<file path="src/rtl/shift_reg_pkg.sv">
// rtl/shift_reg_pkg.sv - shared constants and helpers for the shift-register link
package shift_reg_pkg;

  localparam int SHREG_DEF_WIDTH = 8;
  localparam bit SHREG_MSB_FIRST = 1'b1;
  localparam bit SHREG_LSB_FIRST = 1'b0;

  // Bit-counter width; never below 1 so the counter port always exists.
  function automatic int shreg_cnt_w(input int width);
    return (width < 2) ? 1 : $clog2(width);
  endfunction

endpackage

</file>
<file path="src/rtl/shift_reg_rx_core.sv">
// rtl/shift_reg_rx_core.sv - serial shift register, bit counter and resync handling
module shift_reg_rx_core
  import shift_reg_pkg::*;
#(
  parameter int WIDTH     = SHREG_DEF_WIDTH,
  parameter bit MSB_FIRST = SHREG_MSB_FIRST,
  localparam int CNT_W    = shreg_cnt_w(WIDTH)
) (
  input  logic             i_clock,
  input  logic             i_reset,
  input  logic             i_ser_in,
  input  logic             i_ser_valid,
  input  logic             i_sync,
  output logic             o_word_done,
  output logic [WIDTH-1:0] o_word,
  output logic [CNT_W-1:0] o_bit_count
);

  localparam logic [CNT_W-1:0] LAST_BIT = CNT_W'(WIDTH - 1);

  logic [WIDTH-1:0] r_shift;
  logic [CNT_W-1:0] r_count;
  logic [WIDTH-1:0] w_base;
  logic [WIDTH-1:0] w_shift_nxt;
  logic [CNT_W-1:0] w_count_base;

  // A sync on the same edge as a strobe makes that bit the first of a fresh word.
  always_comb begin
    w_base       = i_sync ? '0 : r_shift;
    w_count_base = i_sync ? '0 : r_count;
    if (MSB_FIRST) begin
      w_shift_nxt = {w_base[WIDTH-2:0], i_ser_in};
    end else begin
      w_shift_nxt = {i_ser_in, w_base[WIDTH-1:1]};
    end
    o_word_done = i_ser_valid && !i_sync && (r_count == LAST_BIT);
    o_word      = w_shift_nxt;
    o_bit_count = r_count;
  end

  always_ff @(posedge i_clock) begin
    if (i_reset) begin
      r_shift <= '0;
      r_count <= '0;
    end else if (i_ser_valid) begin
      r_shift <= w_shift_nxt;
      r_count <= o_word_done ? '0 : w_count_base + CNT_W'(1);
    end else if (i_sync) begin
      r_shift <= '0;
      r_count <= '0;
    end
  end

endmodule

</file>
<file path="src/rtl/shift_reg_rx.sv">
// rtl/shift_reg_rx.sv - serial-in/parallel-out receiver with valid/ready holding register
module shift_reg_rx
  import shift_reg_pkg::*;
#(
  parameter int WIDTH     = SHREG_DEF_WIDTH,
  parameter bit MSB_FIRST = SHREG_MSB_FIRST,
  localparam int CNT_W    = shreg_cnt_w(WIDTH)
) (
  input  logic             i_clock,
  input  logic             i_reset,
  input  logic             i_ser_in,
  input  logic             i_ser_valid,
  input  logic             i_sync,
  output logic [WIDTH-1:0] o_out_data,
  output logic             o_out_valid,
  input  logic             i_out_ready,
  input  logic             i_clr_overrun,
  output logic             o_overrun,
  output logic             o_status,
  output logic [CNT_W-1:0] o_bit_count
);

  logic             w_word_done;
  logic [WIDTH-1:0] w_word;
  logic             w_accept;
  logic             w_load;
  logic             w_overrun_nxt;

  logic [WIDTH-1:0] r_data;
  logic             r_valid;
  logic             r_overrun;
  logic             r_status;

  shift_reg_rx_core #(
    .WIDTH     (WIDTH),
    .MSB_FIRST (MSB_FIRST)
  ) u_core (
    .i_clock     (i_clock),
    .i_reset     (i_reset),
    .i_ser_in    (i_ser_in),
    .i_ser_valid (i_ser_valid),
    .i_sync      (i_sync),
    .o_word_done (w_word_done),
    .o_word      (w_word),
    .o_bit_count (o_bit_count)
  );

  // A word completing on the accept edge replaces the consumed one with no bubble.
  always_comb begin
    w_accept      = r_valid && i_out_ready;
    w_load        = w_word_done && (!r_valid || w_accept);
    w_overrun_nxt = r_overrun;
    if (w_word_done && r_valid && !w_accept) begin
      w_overrun_nxt = 1'b1;
    end else if (i_clr_overrun) begin
      w_overrun_nxt = 1'b0;
    end
  end

  always_ff @(posedge i_clock) begin
    if (i_reset) begin
      r_data    <= '0;
      r_valid   <= 1'b0;
      r_overrun <= 1'b0;
      r_status  <= 1'b1;
    end else begin
      if (w_load) begin
        r_data  <= w_word;
        r_valid <= 1'b1;
      end else if (w_accept) begin
        r_valid <= 1'b0;
      end
      r_overrun <= w_overrun_nxt;
      r_status  <= ~w_overrun_nxt;
    end
  end

  assign o_out_data  = r_data;
  assign o_out_valid = r_valid;
  assign o_overrun   = r_overrun;
  assign o_status    = r_status;

endmodule

</file>
<file path="config.mk">
export PLATFORM = ihp-sg13g2
export DESIGN_NAME = shift_reg_rx
export DESIGN_NICKNAME = d
export VERILOG_FILES = /design/src/rtl/shift_reg_pkg.sv /design/src/rtl/shift_reg_rx_core.sv /design/src/rtl/shift_reg_rx.sv
export SDC_FILE = /design/constraint.sdc
export NUM_CORES = 1
export LEC_CHECK = 0
export BUFFER_PORTS_ARGS = -buffer_cell sg13g2_buf_2
export CAP_MARGIN = 20
export CELL_PAD_IN_SITES_DETAIL_PLACEMENT = 1
export CELL_PAD_IN_SITES_GLOBAL_PLACEMENT = 2
export CORE_UTILIZATION = 39
export CTS_BUF_LIST = sg13g2_buf_8 sg13g2_buf_16
export CTS_CLUSTER_DIAMETER = 150
export DETAILED_ROUTE_END_ITERATION = 10
export PLACE_DENSITY_LB_ADDON = 0.1
export SETUP_SLACK_MARGIN = 0.05
export SYNTH_ARGS = -nofsm -noshare
export SYNTH_HDL_FRONTEND = slang
export SYNTH_SLANG_ARGS = --single-unit
</file>
<file path="constraint.sdc">
create_clock -name i_clock -period 1.5 [get_ports i_clock]
set_input_delay 0.375 -clock i_clock [delete_from_list [all_inputs] [get_ports i_clock]]
set_output_delay 0.375 -clock i_clock [all_outputs]
set_load 0.01 [all_outputs]
</file>
==> results of run 1 <==
-- synth_stat cells --
| library cell | count | share of area |
|---|---|---|
| sg13g2_a21o_1 | 1 | 0.0071 |
| sg13g2_a21oi_1 | 8 | 0.041 |
| sg13g2_and3_1 | 1 | 0.0071 |
| sg13g2_and3_2 | 1 | 0.0071 |
| sg13g2_buf_1 | 4 | 0.016 |
| sg13g2_buf_8 | 2 | 0.026 |
| sg13g2_dfrbpq_1 | 21 | 0.58 |
| sg13g2_mux2_1 | 8 | 0.081 |
| sg13g2_nand2_1 | 8 | 0.032 |
| sg13g2_nand2b_1 | 9 | 0.046 |
| sg13g2_nand3_1 | 1 | 0.0051 |
| sg13g2_nor2_1 | 4 | 0.016 |
| sg13g2_nor2b_1 | 20 | 0.10 |
| sg13g2_o21ai_1 | 1 | 0.0051 |
| sg13g2_or2_1 | 1 | 0.0051 |
| sg13g2_tiehi | 1 | 0.0041 |
| sg13g2_xnor2_1 | 2 | 0.016 |
| sg13g2_xor2_1 | 1 | 0.0081 |
-- cell type report --
| type | instances | area [µm²] |
|---|---|---|
| clock inverters | 3 | 16.3 |
| fillers | 300 | 2110 |
| tie cells | 21 | 152 |
| multi-input cells | 66 | 677 |
| clock buffers | 5 | 118 |
| repair buffers | 25 | 218 |
| flip-flops and latches | 21 | 1030 |
-- cells by family (layout without fill, tap and decap cells) --
| family | Yosys count | count (layout) | share of synthesized area |
|---|---|---|---|
| simple gates | 45 | 45 | 0.220 |
| flops | 21 | 21 | 0.575 |
| compound gates | 10 | 10 | 0.0527 |
| mux | 8 | 8 | 0.0811 |
| buf+inv | 6 | 33 | 0.0426 |
| xor+xnor | 3 | 3 | 0.0243 |
| other cells | 1 | 21 | 0.00406 |
-- power by group --
part	switching [mW]	total, mW	internal (mW)
Clock	0.144	0.395	0.251
Sequential	0.00229	0.762	0.760
Combinational	0.0227	0.0395	0.0168
-- per-layer routing --
| metal | track usage | wire [µm] | vias up |
|---|---|---|---|
| Metal1 | - | - | 392 |
| Metal5 | 0 | 0 | - |
| Metal3 | 0.0662 | 1240 | 2 |
| Metal2 | 0.110 | 1600 | 276 |
| Metal4 | 0 | 2 | 0 |
-- per-stage QoR --
stage / cell area, µm² / hold slack (ns) / power, mW
after CTS: 2210 / 0.304 / 1.21
after global placement: 2080 / 0.294 / 0.806
after global routing: 2210 / 0.327 / 1.24
after floorplan: 1930 / 0.281 / 0.796
final: 2210 / 0.301 / 1.20
after detailed placement: 2080 / 0.296 / 0.807
-- flip-flops by register name, indices dropped and copies added (netlist names) --
name	flops
o_out_data	8
o_out_valid	1
o_overrun	1
o_status	1
u_core.o_bit_count	3
u_core.r_shift	7
-- worst register-to-register path: stages (launching register included) --
cell             delay (ns)
sg13g2_dfrbpq_1        0.20
sg13g2_nor2b_1         0.16
sg13g2_and3_1          0.28
sg13g2_mux2_1          0.21
-- worst paths after layout --
check	depth (start not counted)	endpoint	startpoint	slack [ns]
setup / recovery	4	o_out_data[2]$_SDFFE_PP0P_	i_ser_valid	0.45
hold / removal	2	u_core.r_shift[6]$_SDFF_PP0_	u_core.r_shift[6]$_SDFF_PP0_	0.30
setup reg to reg	3	o_out_data[2]$_SDFFE_PP0P_	u_core.o_bit_count[2]$_SDFF_PP0_	0.52
hold reg to reg	2	u_core.r_shift[6]$_SDFF_PP0_	u_core.r_shift[6]$_SDFF_PP0_	0.30
==> implementation parameters, run 1 <==
Parameter                              Value

Layout
  Total inserted antenna cells ... 0
  Proportion of layout cells with a drive suffix above 1 ... 0.184
  Commonest cells after routing, fill and taps aside ... sg13g2_dfrbpq_1 (21), sg13g2_tiehi (21), sg13g2_nor2b_1 (20), sg13g2_buf_2 (20), sg13g2_nand2b_1 (9)
  Synthesis-to-layout area growth ... 23.5%
  Final std cells w/o fill ... 141
  Net count, final ... 147
  Core Util, Final ... 0.512

STA
  Worst slew margin relative to its limit ... 0.919
  Setup slack after layout ... 0.449 ns
  Max-fanout violation count ... 0
  Minimum period implied by the final worst setup slack ... 1.05 ns
  Maximum clock skew at final layout ... 0.00243 ns
  Final period util ... 0.700
  Slew of the pin with the lowest slew margin ... 0.202 ns
  Number of failing hold endpoints at the final stage ... 0
  RSZ-0062 raised after global routing ... no
  Highest clock rate ... 952 MHz
  Final count of pins violating max slew ... 0
  Final setup violation count ... 0
  Setup TNS after final layout ... 0 ns

Drt
  TritonRoute pass-1 iters ... 4
  Final ANT Viol Nets ... 0
  Ratio of routed vias to standard cells ... 4.75
  Drc violations ... 0
  Routed wire length per instance ... 20.2 µm
  Count of routing violations after the opening detailed-route iteration ... 24
  Sum of routed wire length over all layers ... 2850 µm
  Vias ... 670

Clock network
  Clock tree from TritonCTS ... built
  Count of clock tree sinks ... 21
  Cell at the root of the clock tree ... sg13g2_buf_8
  Post-CTS resize count ... 0
  Max H-tree Level ... 2
  Hold-fix buffer count after cts ... 0
  Total clock buffers created by CTS ... 5
  Buffers inserted during post-CTS setup optimization ... 0
  Max Buffers Root-to-Sink ... 2
  Clock latency of the later-clocked register in the worst-skew pair ... 0.14 ns
  Clock transition at the register clock pins on the worst setup and hold paths after CTS ... 0.03 ns

Floorplanning
  Chip Height ... 103 µm
  Placement row count ... 17
  Std-Cell Core Area ... 4320 µm²
  Effective utilization at floorplan ... 0.414
  Chip width ... 103 µm
  I/O pin count ... 21
  Area of the die ... 10600 µm²
  Number of well taps ... 0

Worst setup path
  Critical Path Fanout Max ... 8
  Setup Crit Path Kind ... in2reg
  Worst EP arrival ... 1.07 ns
  Crit-path slowest cell ... sg13g2_and3_1
  Cells traversed along the worst timing path ... buf_2, and3_2, and3_1, mux2_1
  Delay of the slowest cell on the worst path ... 0.26 ns
  Setup crit end kind ... register
  Buffer and inverter count on the worst path ... 1
  Cell class contributing the biggest share of worst-path delay ... simple AND/OR/NAND/NOR gates
  Worst Setup Start Kind ... primary input
  Critical path data required time ... 1.52 ns

Placed design
  Post-place setup slack ... 0.299 ns
  Placed cells ... 133
  HPWL reported at the end of detailed placement ... 2230 µm
  Quantity of I/O buffers inserted on ports ... 20
  Final weighted congestion in routability-driven placement ... 0.459

Global routing
  Global-route wire length before repair ... 4700 µm
  Vias in the first global route ... 768
  Total global routing overflow ... 0
  Number of antenna violations at the first check in global routing ... 0
  Total global routing track utilization ... 0.0425
  Largest net degree at the start of global routing ... 9

Power and ir drop
  Power density over cell area ... 541 nW/µm²
  P_leak ... 126 nW
  IR Drop Worst-Case VDD ... 2.23 mV

Flow run
  Number of max-cap violations ... 0

Synthesis
  Post-synthesis instance total ... 94
  Number of distinct library cell variants in the gate-level netlist after synthesis ... 18
  Avg Inst Size Synth ... 19.0 µm²
  Synthesis-stage register bit count ... 21
  Sequential-to-total area share from yosys stat ... 0.575
  Mapped Area ... 1790 µm²
  Synthesis Warnings ... 1

Hold path
  Worst hold path class ... reg2reg

Outcome
  Outcome ... finished clean
(Power assumes the default switching activity.)
==> inputs of run 2 (changes only) <==
--- a/config.mk
+++ b/config.mk
@@ -5,11 +5,12 @@
 export SDC_FILE = /design/constraint.sdc
 export NUM_CORES = 1
 export LEC_CHECK = 0
+export ABC_AREA = 1
 export BUFFER_PORTS_ARGS = -buffer_cell sg13g2_buf_2
 export CAP_MARGIN = 20
 export CELL_PAD_IN_SITES_DETAIL_PLACEMENT = 1
 export CELL_PAD_IN_SITES_GLOBAL_PLACEMENT = 2
-export CORE_UTILIZATION = 39
+export CORE_UTILIZATION = 35
 export CTS_BUF_LIST = sg13g2_buf_8 sg13g2_buf_16
 export CTS_CLUSTER_DIAMETER = 150
 export DETAILED_ROUTE_END_ITERATION = 10
==> constraint.sdc (replaced) <==
create_clock -name i_clock -period 1.05 [get_ports i_clock]
set_input_delay 0.2625 -clock i_clock [delete_from_list [all_inputs] [get_ports i_clock]]
set_output_delay 0.2625 -clock i_clock [all_outputs]
set_load 0.01 [all_outputs]
==> implementation parameters, run 2 <==
Parameter                              Value

Placed design
  Placed Instance Area ... 2190 µm² (+5.3%)
  Quantity of I/O buffers inserted on ports ... 20 (unchanged)
  Final weighted congestion in routability-driven placement ... 0.490 (+6.6%)
  HPWL reported at the end of detailed placement ... 2500 µm (+12%)

Floorplanning
  I/O pin count ... 21 (unchanged)
  Placement row count ... 18 (+1)
  Effective utilization at floorplan ... 0.375 (-0.0395)
  Number of well taps ... 0 (unchanged)
  Chip width ... 107 µm (+4.6%)
  Chip Height ... 107 µm (+4.6%)
  Area of the die ... 11500 µm² (+9.4%)
  Std-Cell Core Area ... 4900 µm² (+13%)

Power and ir drop
  Power density over cell area ... 740 nW/µm² (+37%)
  IR Drop Worst-Case VDD ... 4.84 mV (+120%)
  P_leak ... 154 nW (+21%)

Drt
  Routed wire length per instance ... 18.8 µm (-6.9%)
  Count of routing violations after the opening detailed-route iteration ... 31 (+29%)
  Vias ... 844 (+26%)
  Final ANT Viol Nets ... 0 (unchanged)
  Ratio of routed vias to standard cells ... 4.96 (+4.5%)
  TritonRoute pass-1 iters ... 2 (-2)
  Sum of routed wire length over all layers ... 3190 µm (+12%)
  Drc violations ... 0 (unchanged)

STA
  Slew of the pin with the lowest slew margin ... 0.285 ns (+0.0829 ns)
  Highest clock rate ... 1100 MHz
  Max-fanout violation count ... 0 (unchanged)
  Minimum period implied by the final worst setup slack ... 0.908 ns
  Number of failing hold endpoints at the final stage ... 0 (unchanged)
  Worst slew margin relative to its limit ... 0.886 (-0.0331)
  Final period util ... 0.865
  Setup TNS after final layout ... 0 ns (unchanged)
  RSZ-0062 raised after global routing ... no
  Final setup violation count ... 0 (unchanged)
  Final count of pins violating max slew ... 0 (unchanged)
  Maximum clock skew at final layout ... 0.00330 ns (+0.000864 ns)

Global routing
  Number of antenna violations at the first check in global routing ... 0 (unchanged)
  Total global routing track utilization ... 0.0411 (-0.00134)
  Vias in the first global route ... 908 (+18%)
  Global-route wire length before repair ... 5120 µm (+8.9%)
  Total global routing overflow ... 0 (unchanged)
  Largest net degree at the start of global routing ... 9 (unchanged)

Synthesis
  Post-synthesis instance total ... 116 (+23%)
  Cell type with the highest aggregate area in the netlist ... sg13g2_dfrbpq_1
  Top cells by count, synth ... sg13g2_inv_1 (24), sg13g2_dfrbpq_1 (21), sg13g2_nand2_1 (20)
  Avg Inst Size Synth ... 15.8 µm² (-17%)
  Share of Yosys cell area claimed by the top area cell type ... 0.560 (-0.0148)
  Synthesis-stage register bit count ... 21 (unchanged)
  Sequential-to-total area share from yosys stat ... 0.560 (-0.0148)
  Synthesis Warnings ... 1 (unchanged)
  Leading post-synthesis cells by cell area ... sg13g2_dfrbpq_1 (56%), sg13g2_nand2_1 (7.9%), sg13g2_inv_1 (7.1%)
  Mapped Area ... 1840 µm² (+2.6%)
  Count leader, synth ... sg13g2_inv_1
  Number of distinct library cell variants in the gate-level netlist after synthesis ... 18 (unchanged)
  Most frequently used flop master after synthesis ... sg13g2_dfrbpq_1

Layout
  Commonest cells after routing, fill and taps aside ... sg13g2_inv_1 (27), sg13g2_buf_2 (22), sg13g2_tiehi (21)
  Proportion of layout cells with a drive suffix above 1 ... 0.241 (+0.0568)
  Total inserted antenna cells ... 0 (unchanged)
  Most common cell after layout, fill and taps aside ... sg13g2_inv_1
  Synthesis-to-layout area growth ... 28.0%
  Net count, final ... 176 (+20%)
  Final design area excluding fillers ... 2350 µm² (+6.3%)
  Flip-flop count of the largest register after layout ... 8 (unchanged)

Outcome
  Outcome ... finished clean

Worst setup path
  Cell class contributing the biggest share of worst-path delay ... simple AND/OR/NAND/NOR gates
  Buffer and inverter count on the worst path ... 0 (-1)
  Critical path data required time ... 1.07 ns (-0.45 ns)
  Critical Path Fanout Max ... 8 (unchanged)
  Setup crit end kind ... register
  Delay of the slowest cell on the worst path ... 0.20 ns (-0.06 ns)
  Worst EP arrival ... 0.93 ns (-0.14 ns)
  Cells traversed along the worst timing path ... nand3_1, nor3_2, nand2_2, nand2_1, nor2b_2
  Crit-path slowest cell ... sg13g2_dfrbpq_2
  Worst Setup Start Kind ... register
  Setup Crit Path Kind ... reg2reg

Clock network
  Max Buffers Root-to-Sink ... 2 (unchanged)
  Clock transition at the register clock pins on the worst setup and hold paths after CTS ... 0.03 ns (about the same)
  Clock latency of the later-clocked register in the worst-skew pair ... 0.14 ns (about the same)
  Count of clock tree sinks ... 21 (unchanged)
  Cell at the root of the clock tree ... sg13g2_buf_8
  Max H-tree Level ... 2 (unchanged)
  Total clock buffers created by CTS ... 5 (unchanged)
  Clock tree from TritonCTS ... built

Hold path
  Worst hold path class ... in2reg

Flow run
  Number of max-cap violations ... 0 (unchanged)
[run 2: changes by cell type after synthesis, sizes merged, moves of 8 or more]
cell and change:
nand2 +13, inv +24, nor2b -12, nand4 +8
mux2 -8
[run 2: logic make-up after synthesis]
group                  count (synthesis)  synth area share
AND/OR/NAND/NOR                       49             0.254
buffers and inverters                 27            0.0919
flip-flops                            21             0.560
AO/OA/AOI/OAI                         18            0.0899
other                                  1           0.00395
[run 2: timing repair]
action | CTS | global route
hold endpoints to repair | 0 | 0
hold buffers | 0 | 0
endpoints found under the setup margin | 0 | 8
gates resized for setup | 0 | 2
setup buffers | 0 | 3
[run 2: worst paths after layout]
path / startpoint / to / slack, ns / cells after the start
setup / recovery: u_core.o_bit_count[0]$_SDFF_PP0_ / o_out_data[6]$_SDFFE_PP0P_ / 0.14 / 5
setup reg to reg: u_core.o_bit_count[0]$_SDFF_PP0_ / o_out_data[6]$_SDFFE_PP0P_ / 0.14 / 5
hold / removal: i_reset / o_out_valid$_SDFFE_PP0P_ / 0.28 / 2
hold reg to reg: u_core.r_shift[2]$_SDFF_PP0_ / u_core.r_shift[2]$_SDFF_PP0_ / 0.32 / 2
[run 2: stage by stage]
step / worst slack [ns] / instances / utilization / hold slack (ns) / power (mW)
final: 0.142 / 170 / 0.480 / 0.280 / 1.74
after global routing: 0.0521 / 170 / 0.480 / 0.286 / 1.80
after CTS: 0.119 / 167 / 0.474 / 0.281 / 1.75
after detailed placement: 0.0172 / 159 / 0.446 / 0.317 / 1.17
after global placement: 0.0305 / 159 / 0.446 / 0.308 / 1.17
after floorplan: 0.156 / 136 / - / 0.281 / 1.15
[run 2: power by group]
part	internal [mW]	total [mW]	switching (mW)
combinational	0.0211	0.0662	0.0452
sequential	1.10	1.10	0.00497
clock	0.360	0.573	0.214
[run 2: cell type report]
type	instances	area [µm²]
fill	357	2550
sequential	21	1030
multi-input combinational	67	635
timing repair buffer	29	267
tie	21	152
inverter	24	131
clock buffer	5	118
clock inverter	3	16.3
[run 2: per-layer routing]
metal	global-route usage	wire [µm]	up-vias
Metal1	-	-	471
Metal2	0.0992	1760	371
Metal3	0.0688	1430	2
Metal4	0	4	0
Metal5	0	0	-
==> inputs of run 3 (changes only) <==
--- a/config.mk
+++ b/config.mk
@@ -6,6 +6,7 @@
 export NUM_CORES = 1
 export LEC_CHECK = 0
 export ABC_AREA = 1
+export ABC_CLOCK_PERIOD_IN_PS = 1050
 export BUFFER_PORTS_ARGS = -buffer_cell sg13g2_buf_2
 export CAP_MARGIN = 20
 export CELL_PAD_IN_SITES_DETAIL_PLACEMENT = 1
==> constraint.sdc (replaced) <==
create_clock -name i_clock -period 1.05 [get_ports i_clock]
set_input_delay 0.21 -clock i_clock [delete_from_list [all_inputs] [get_ports i_clock]]
set_output_delay 0.21 -clock i_clock [all_outputs]
set_load 0.01 [all_outputs]
==> implementation parameters, run 3 (synthesis gave the netlist of run 2 again) <==
Parameter                              Value

Layout
  Register cell area after layout ... 1030 µm² (unchanged)
  Commonest cells after routing, fill and taps aside ... sg13g2_inv_1 (27), sg13g2_buf_2 (21), sg13g2_tiehi (21)
  Final design area excluding fillers ... 2310 µm² (-1.9%)
  Synthesis-to-layout area growth ... 25.6%
  Net count, final ... 173 (-1.7%)
  Most common cell after layout, fill and taps aside ... sg13g2_inv_1
  Number of fillers in the final layout ... 361 (+1.1%)
  Final std cells w/o fill ... 167 (-1.8%)
  Total inserted antenna cells ... 0 (unchanged)
  Multi-input logic area ... 631 µm² (-0.57%)
  Flip-flop count of the largest register after layout ... 8 (unchanged)
  Proportion of layout cells with a drive suffix above 1 ... 0.228 (-0.0136)

Global routing
  Largest net degree at the start of global routing ... 9 (unchanged)
  Number of antenna violations at the first check in global routing ... 0 (unchanged)
  Total global routing overflow ... 0 (unchanged)
  Total global routing track utilization ... 0.0437 (+0.00259)
  Global-route wire length before repair ... 5390 µm (+5.3%)
  Vias in the first global route ... 927 (+2.1%)

STA
  Final count of pins violating max slew ... 0 (unchanged)
  Maximum clock skew at final layout ... 0.00248 ns (-0.000814 ns)
  Minimum period implied by the final worst setup slack ... 0.903 ns (-0.00429 ns)
  Max-fanout violation count ... 0 (unchanged)
  Slew of the pin with the lowest slew margin ... 0.287 ns (+0.00187 ns)
  Setup TNS after final layout ... 0 ns (unchanged)
  Final setup violation count ... 0 (unchanged)
  Worst slew margin relative to its limit ... 0.886 (about the same)
  Highest clock rate ... 1110 MHz (+0.47%)
  RSZ-0062 raised after global routing ... yes
  Number of failing hold endpoints at the final stage ... 0 (unchanged)
  Final period util ... 0.860 (-0.00408)

Worst setup path
  Worst setup path start ... u_core.o_bit_count[0]$_SDFF_PP0_
  Delay of the slowest cell on the worst path ... 0.20 ns (about the same)
  R2R cell count ... 5 (unchanged)
  Critical path data required time ... 1.07 ns (about the same)
  Setup Crit Path Kind ... reg2reg
  Critical path capture point ... o_out_data[7]$_SDFFE_PP0P_
  Register-to-register setup slack ... 0.15 ns (about the same)
  Critical Path Fanout Max ... 8 (unchanged)
  Cells traversed along the worst timing path ... nand3_1, nor3_2, nand2_2, nand2_1, nor2b_2
  Worst Setup Start Kind ... register
  Setup crit end kind ... register
  Crit-path slowest cell ... sg13g2_dfrbpq_2
  Reg-to-Reg Start ... u_core.o_bit_count[0]$_SDFF_PP0_
  Worst EP arrival ... 0.92 ns (about the same)
  Worst flop-to-flop path endpoint ... o_out_data[7]$_SDFFE_PP0P_

Power and ir drop
  Switching part of the total ... 0.150 (-0.00160)
  P_leak ... 155 nW (+0.84%)
  Power density over cell area ... 753 nW/µm² (+1.6%)
  Register share of total power ... 0.634 (+0.002)
  Overall power consumption ... 1.74 mW (-0.24%)
  Int Pwr ... 1.47 mW (about the same)
  Power dissipated by switching net loads ... 0.260 mW (-1.3%)
  Portion of total power attributed to combinational logic ... 0.038 (about the same)
  IR Drop Worst-Case VDD ... 6.26 mV (+29%)
  Clock share of power ... 0.328 (-0.002)

Clock network
  Max H-tree Level ... 2 (unchanged)
  Hold-fix buffer count after cts ... 0 (unchanged)
  Clock tree from TritonCTS ... built
  Count of clock tree sinks ... 21 (unchanged)
  Clock transition at the register clock pins on the worst setup and hold paths after CTS ... 0.03 ns (about the same)
  Cell at the root of the clock tree ... sg13g2_buf_8
  Total clock buffers created by CTS ... 5 (unchanged)
  Max Buffers Root-to-Sink ... 2 (unchanged)
  Clock latency of the later-clocked register in the worst-skew pair ... 0.14 ns (about the same)

Drt
  TritonRoute pass-1 iters ... 4 (+2)
  Routed wire length per instance ... 19.3 µm (+2.8%)
  Drc violations ... 0 (unchanged)
  Sum of Metal4 wire segment lengths after detailed routing ... 27 µm (+580%)
  Vias ... 825 (-2.3%)
  Sum of routed wire length over all layers ... 3230 µm (+1.0%)
  Routed length on Metal2 ... 1820 µm (+3.3%)
  Count of routing violations after the opening detailed-route iteration ... 42 (+35%)
  DR WL Metal3 ... 1380 µm (-3.4%)
  Ratio of routed vias to standard cells ... 4.94 (-0.50%)
  Final ANT Viol Nets ... 0 (unchanged)

Placed design
  HPWL reported at the end of detailed placement ... 2610 µm (+4.3%)
  Placed cells ... 158 (-0.63%)
  Quantity of I/O buffers inserted on ports ... 20 (unchanged)
  Placed Instance Area ... 2160 µm² (-1.1%)
  Final weighted congestion in routability-driven placement ... 0.491 (+0.25%)

Outcome
  Outcome ... finished clean

Floorplanning
  Area of the die ... 11500 µm² (unchanged)
  Std-Cell Core Area ... 4900 µm² (unchanged)
  Chip width ... 107 µm (unchanged)
  Number of well taps ... 0 (unchanged)
  Effective utilization at floorplan ... 0.375 (unchanged)
  Placement row count ... 18 (unchanged)
  Chip Height ... 107 µm (unchanged)
  I/O pin count ... 21 (unchanged)

Hold path
  Worst hold path class ... in2reg

Flow run
  Number of max-cap violations ... 0 (unchanged)
[run 3: changes by cell type in the layout (fill, tap and decap cells not counted)]
| cell | delta |
|---|---|
| sg13g2_buf_1 | -1 |
| sg13g2_nand2_2 | -1 |
| sg13g2_buf_2 | -1 |
| sg13g2_nand2_1 | +1 |
| sg13g2_buf_8 | -1 |
[run 3: how the worst min path moves through the flow]
| stage | endpoint | start | cells past startpoint | slack, ns |
|---|---|---|---|---|
| CTS | o_out_valid$_SDFFE_PP0P_ | i_reset | 2 | 0.22 |
| floorplan | o_out_valid$_SDFFE_PP0P_ | i_reset | 1 | 0.26 |
| finish | o_out_valid$_SDFFE_PP0P_ | i_reset | 2 | 0.22 |
| global placement | u_core.r_shift[6]$_SDFF_PP0_ | u_core.r_shift[5]$_SDFF_PP0_ | 2 | 0.31 |
| detailed placement | u_core.r_shift[6]$_SDFF_PP0_ | u_core.r_shift[5]$_SDFF_PP0_ | 2 | 0.32 |
| global route | o_out_valid$_SDFFE_PP0P_ | i_reset | 2 | 0.23 |
[run 3: metrics by stage]
step	hold WS, ns	worst slack, ns	util
3_3_place_gp	0.305	0.0880	0.441
2_1_floorplan	0.263	0.181	-
3_5_place_dp	0.316	0.0668	0.441
5_1_grt	0.229	0.0394	0.471
4_1_cts	0.222	0.120	0.469
6_report	0.222	0.147	0.471
[run 3: worst max-delay path, delay by kind of cell (launching register included)]
kind             cells  cell delay (ns)
flip-flops           1             0.20
AND/OR/NAND/NOR      5             0.59
[run 3: what timing repair did]
item,CTS,global route
setup buffers,0,1
gates resized for setup,0,1
setup endpoints to repair,0,8
[run 3: layout make-up]
type / count / share of cell area
multi-input cells: 67 / 0.274
clock inverters: 3 / 0.00708
flip-flops and latches: 21 / 0.447
clock buffers: 5 / 0.0511
inverters: 24 / 0.0566
tie cells: 21 / 0.0661
repair buffers: 26 / 0.0983
[run 3: power by group through the flow]
stage                     clock, mW  combinational, mW  sequential (mW)
after floorplan                   0             0.0426             1.11
after global placement            0             0.0632             1.11
after detailed placement          0             0.0649             1.11
after CTS                     0.588             0.0652             1.10
after global routing          0.617             0.0769             1.10
final                         0.570             0.0652             1.10
[run 3: routing by layer]
| layer | global-route usage | up-vias | part of all wire |
|---|---|---|---|
| Metal1 | - | 464 | - |
| Metal5 | 0 | - | 0 |
| Metal3 | 0.0704 | 4 | 0.43 |
| Metal4 | 0 | 0 | 0.0084 |
| Metal2 | 0.109 | 357 | 0.56 |
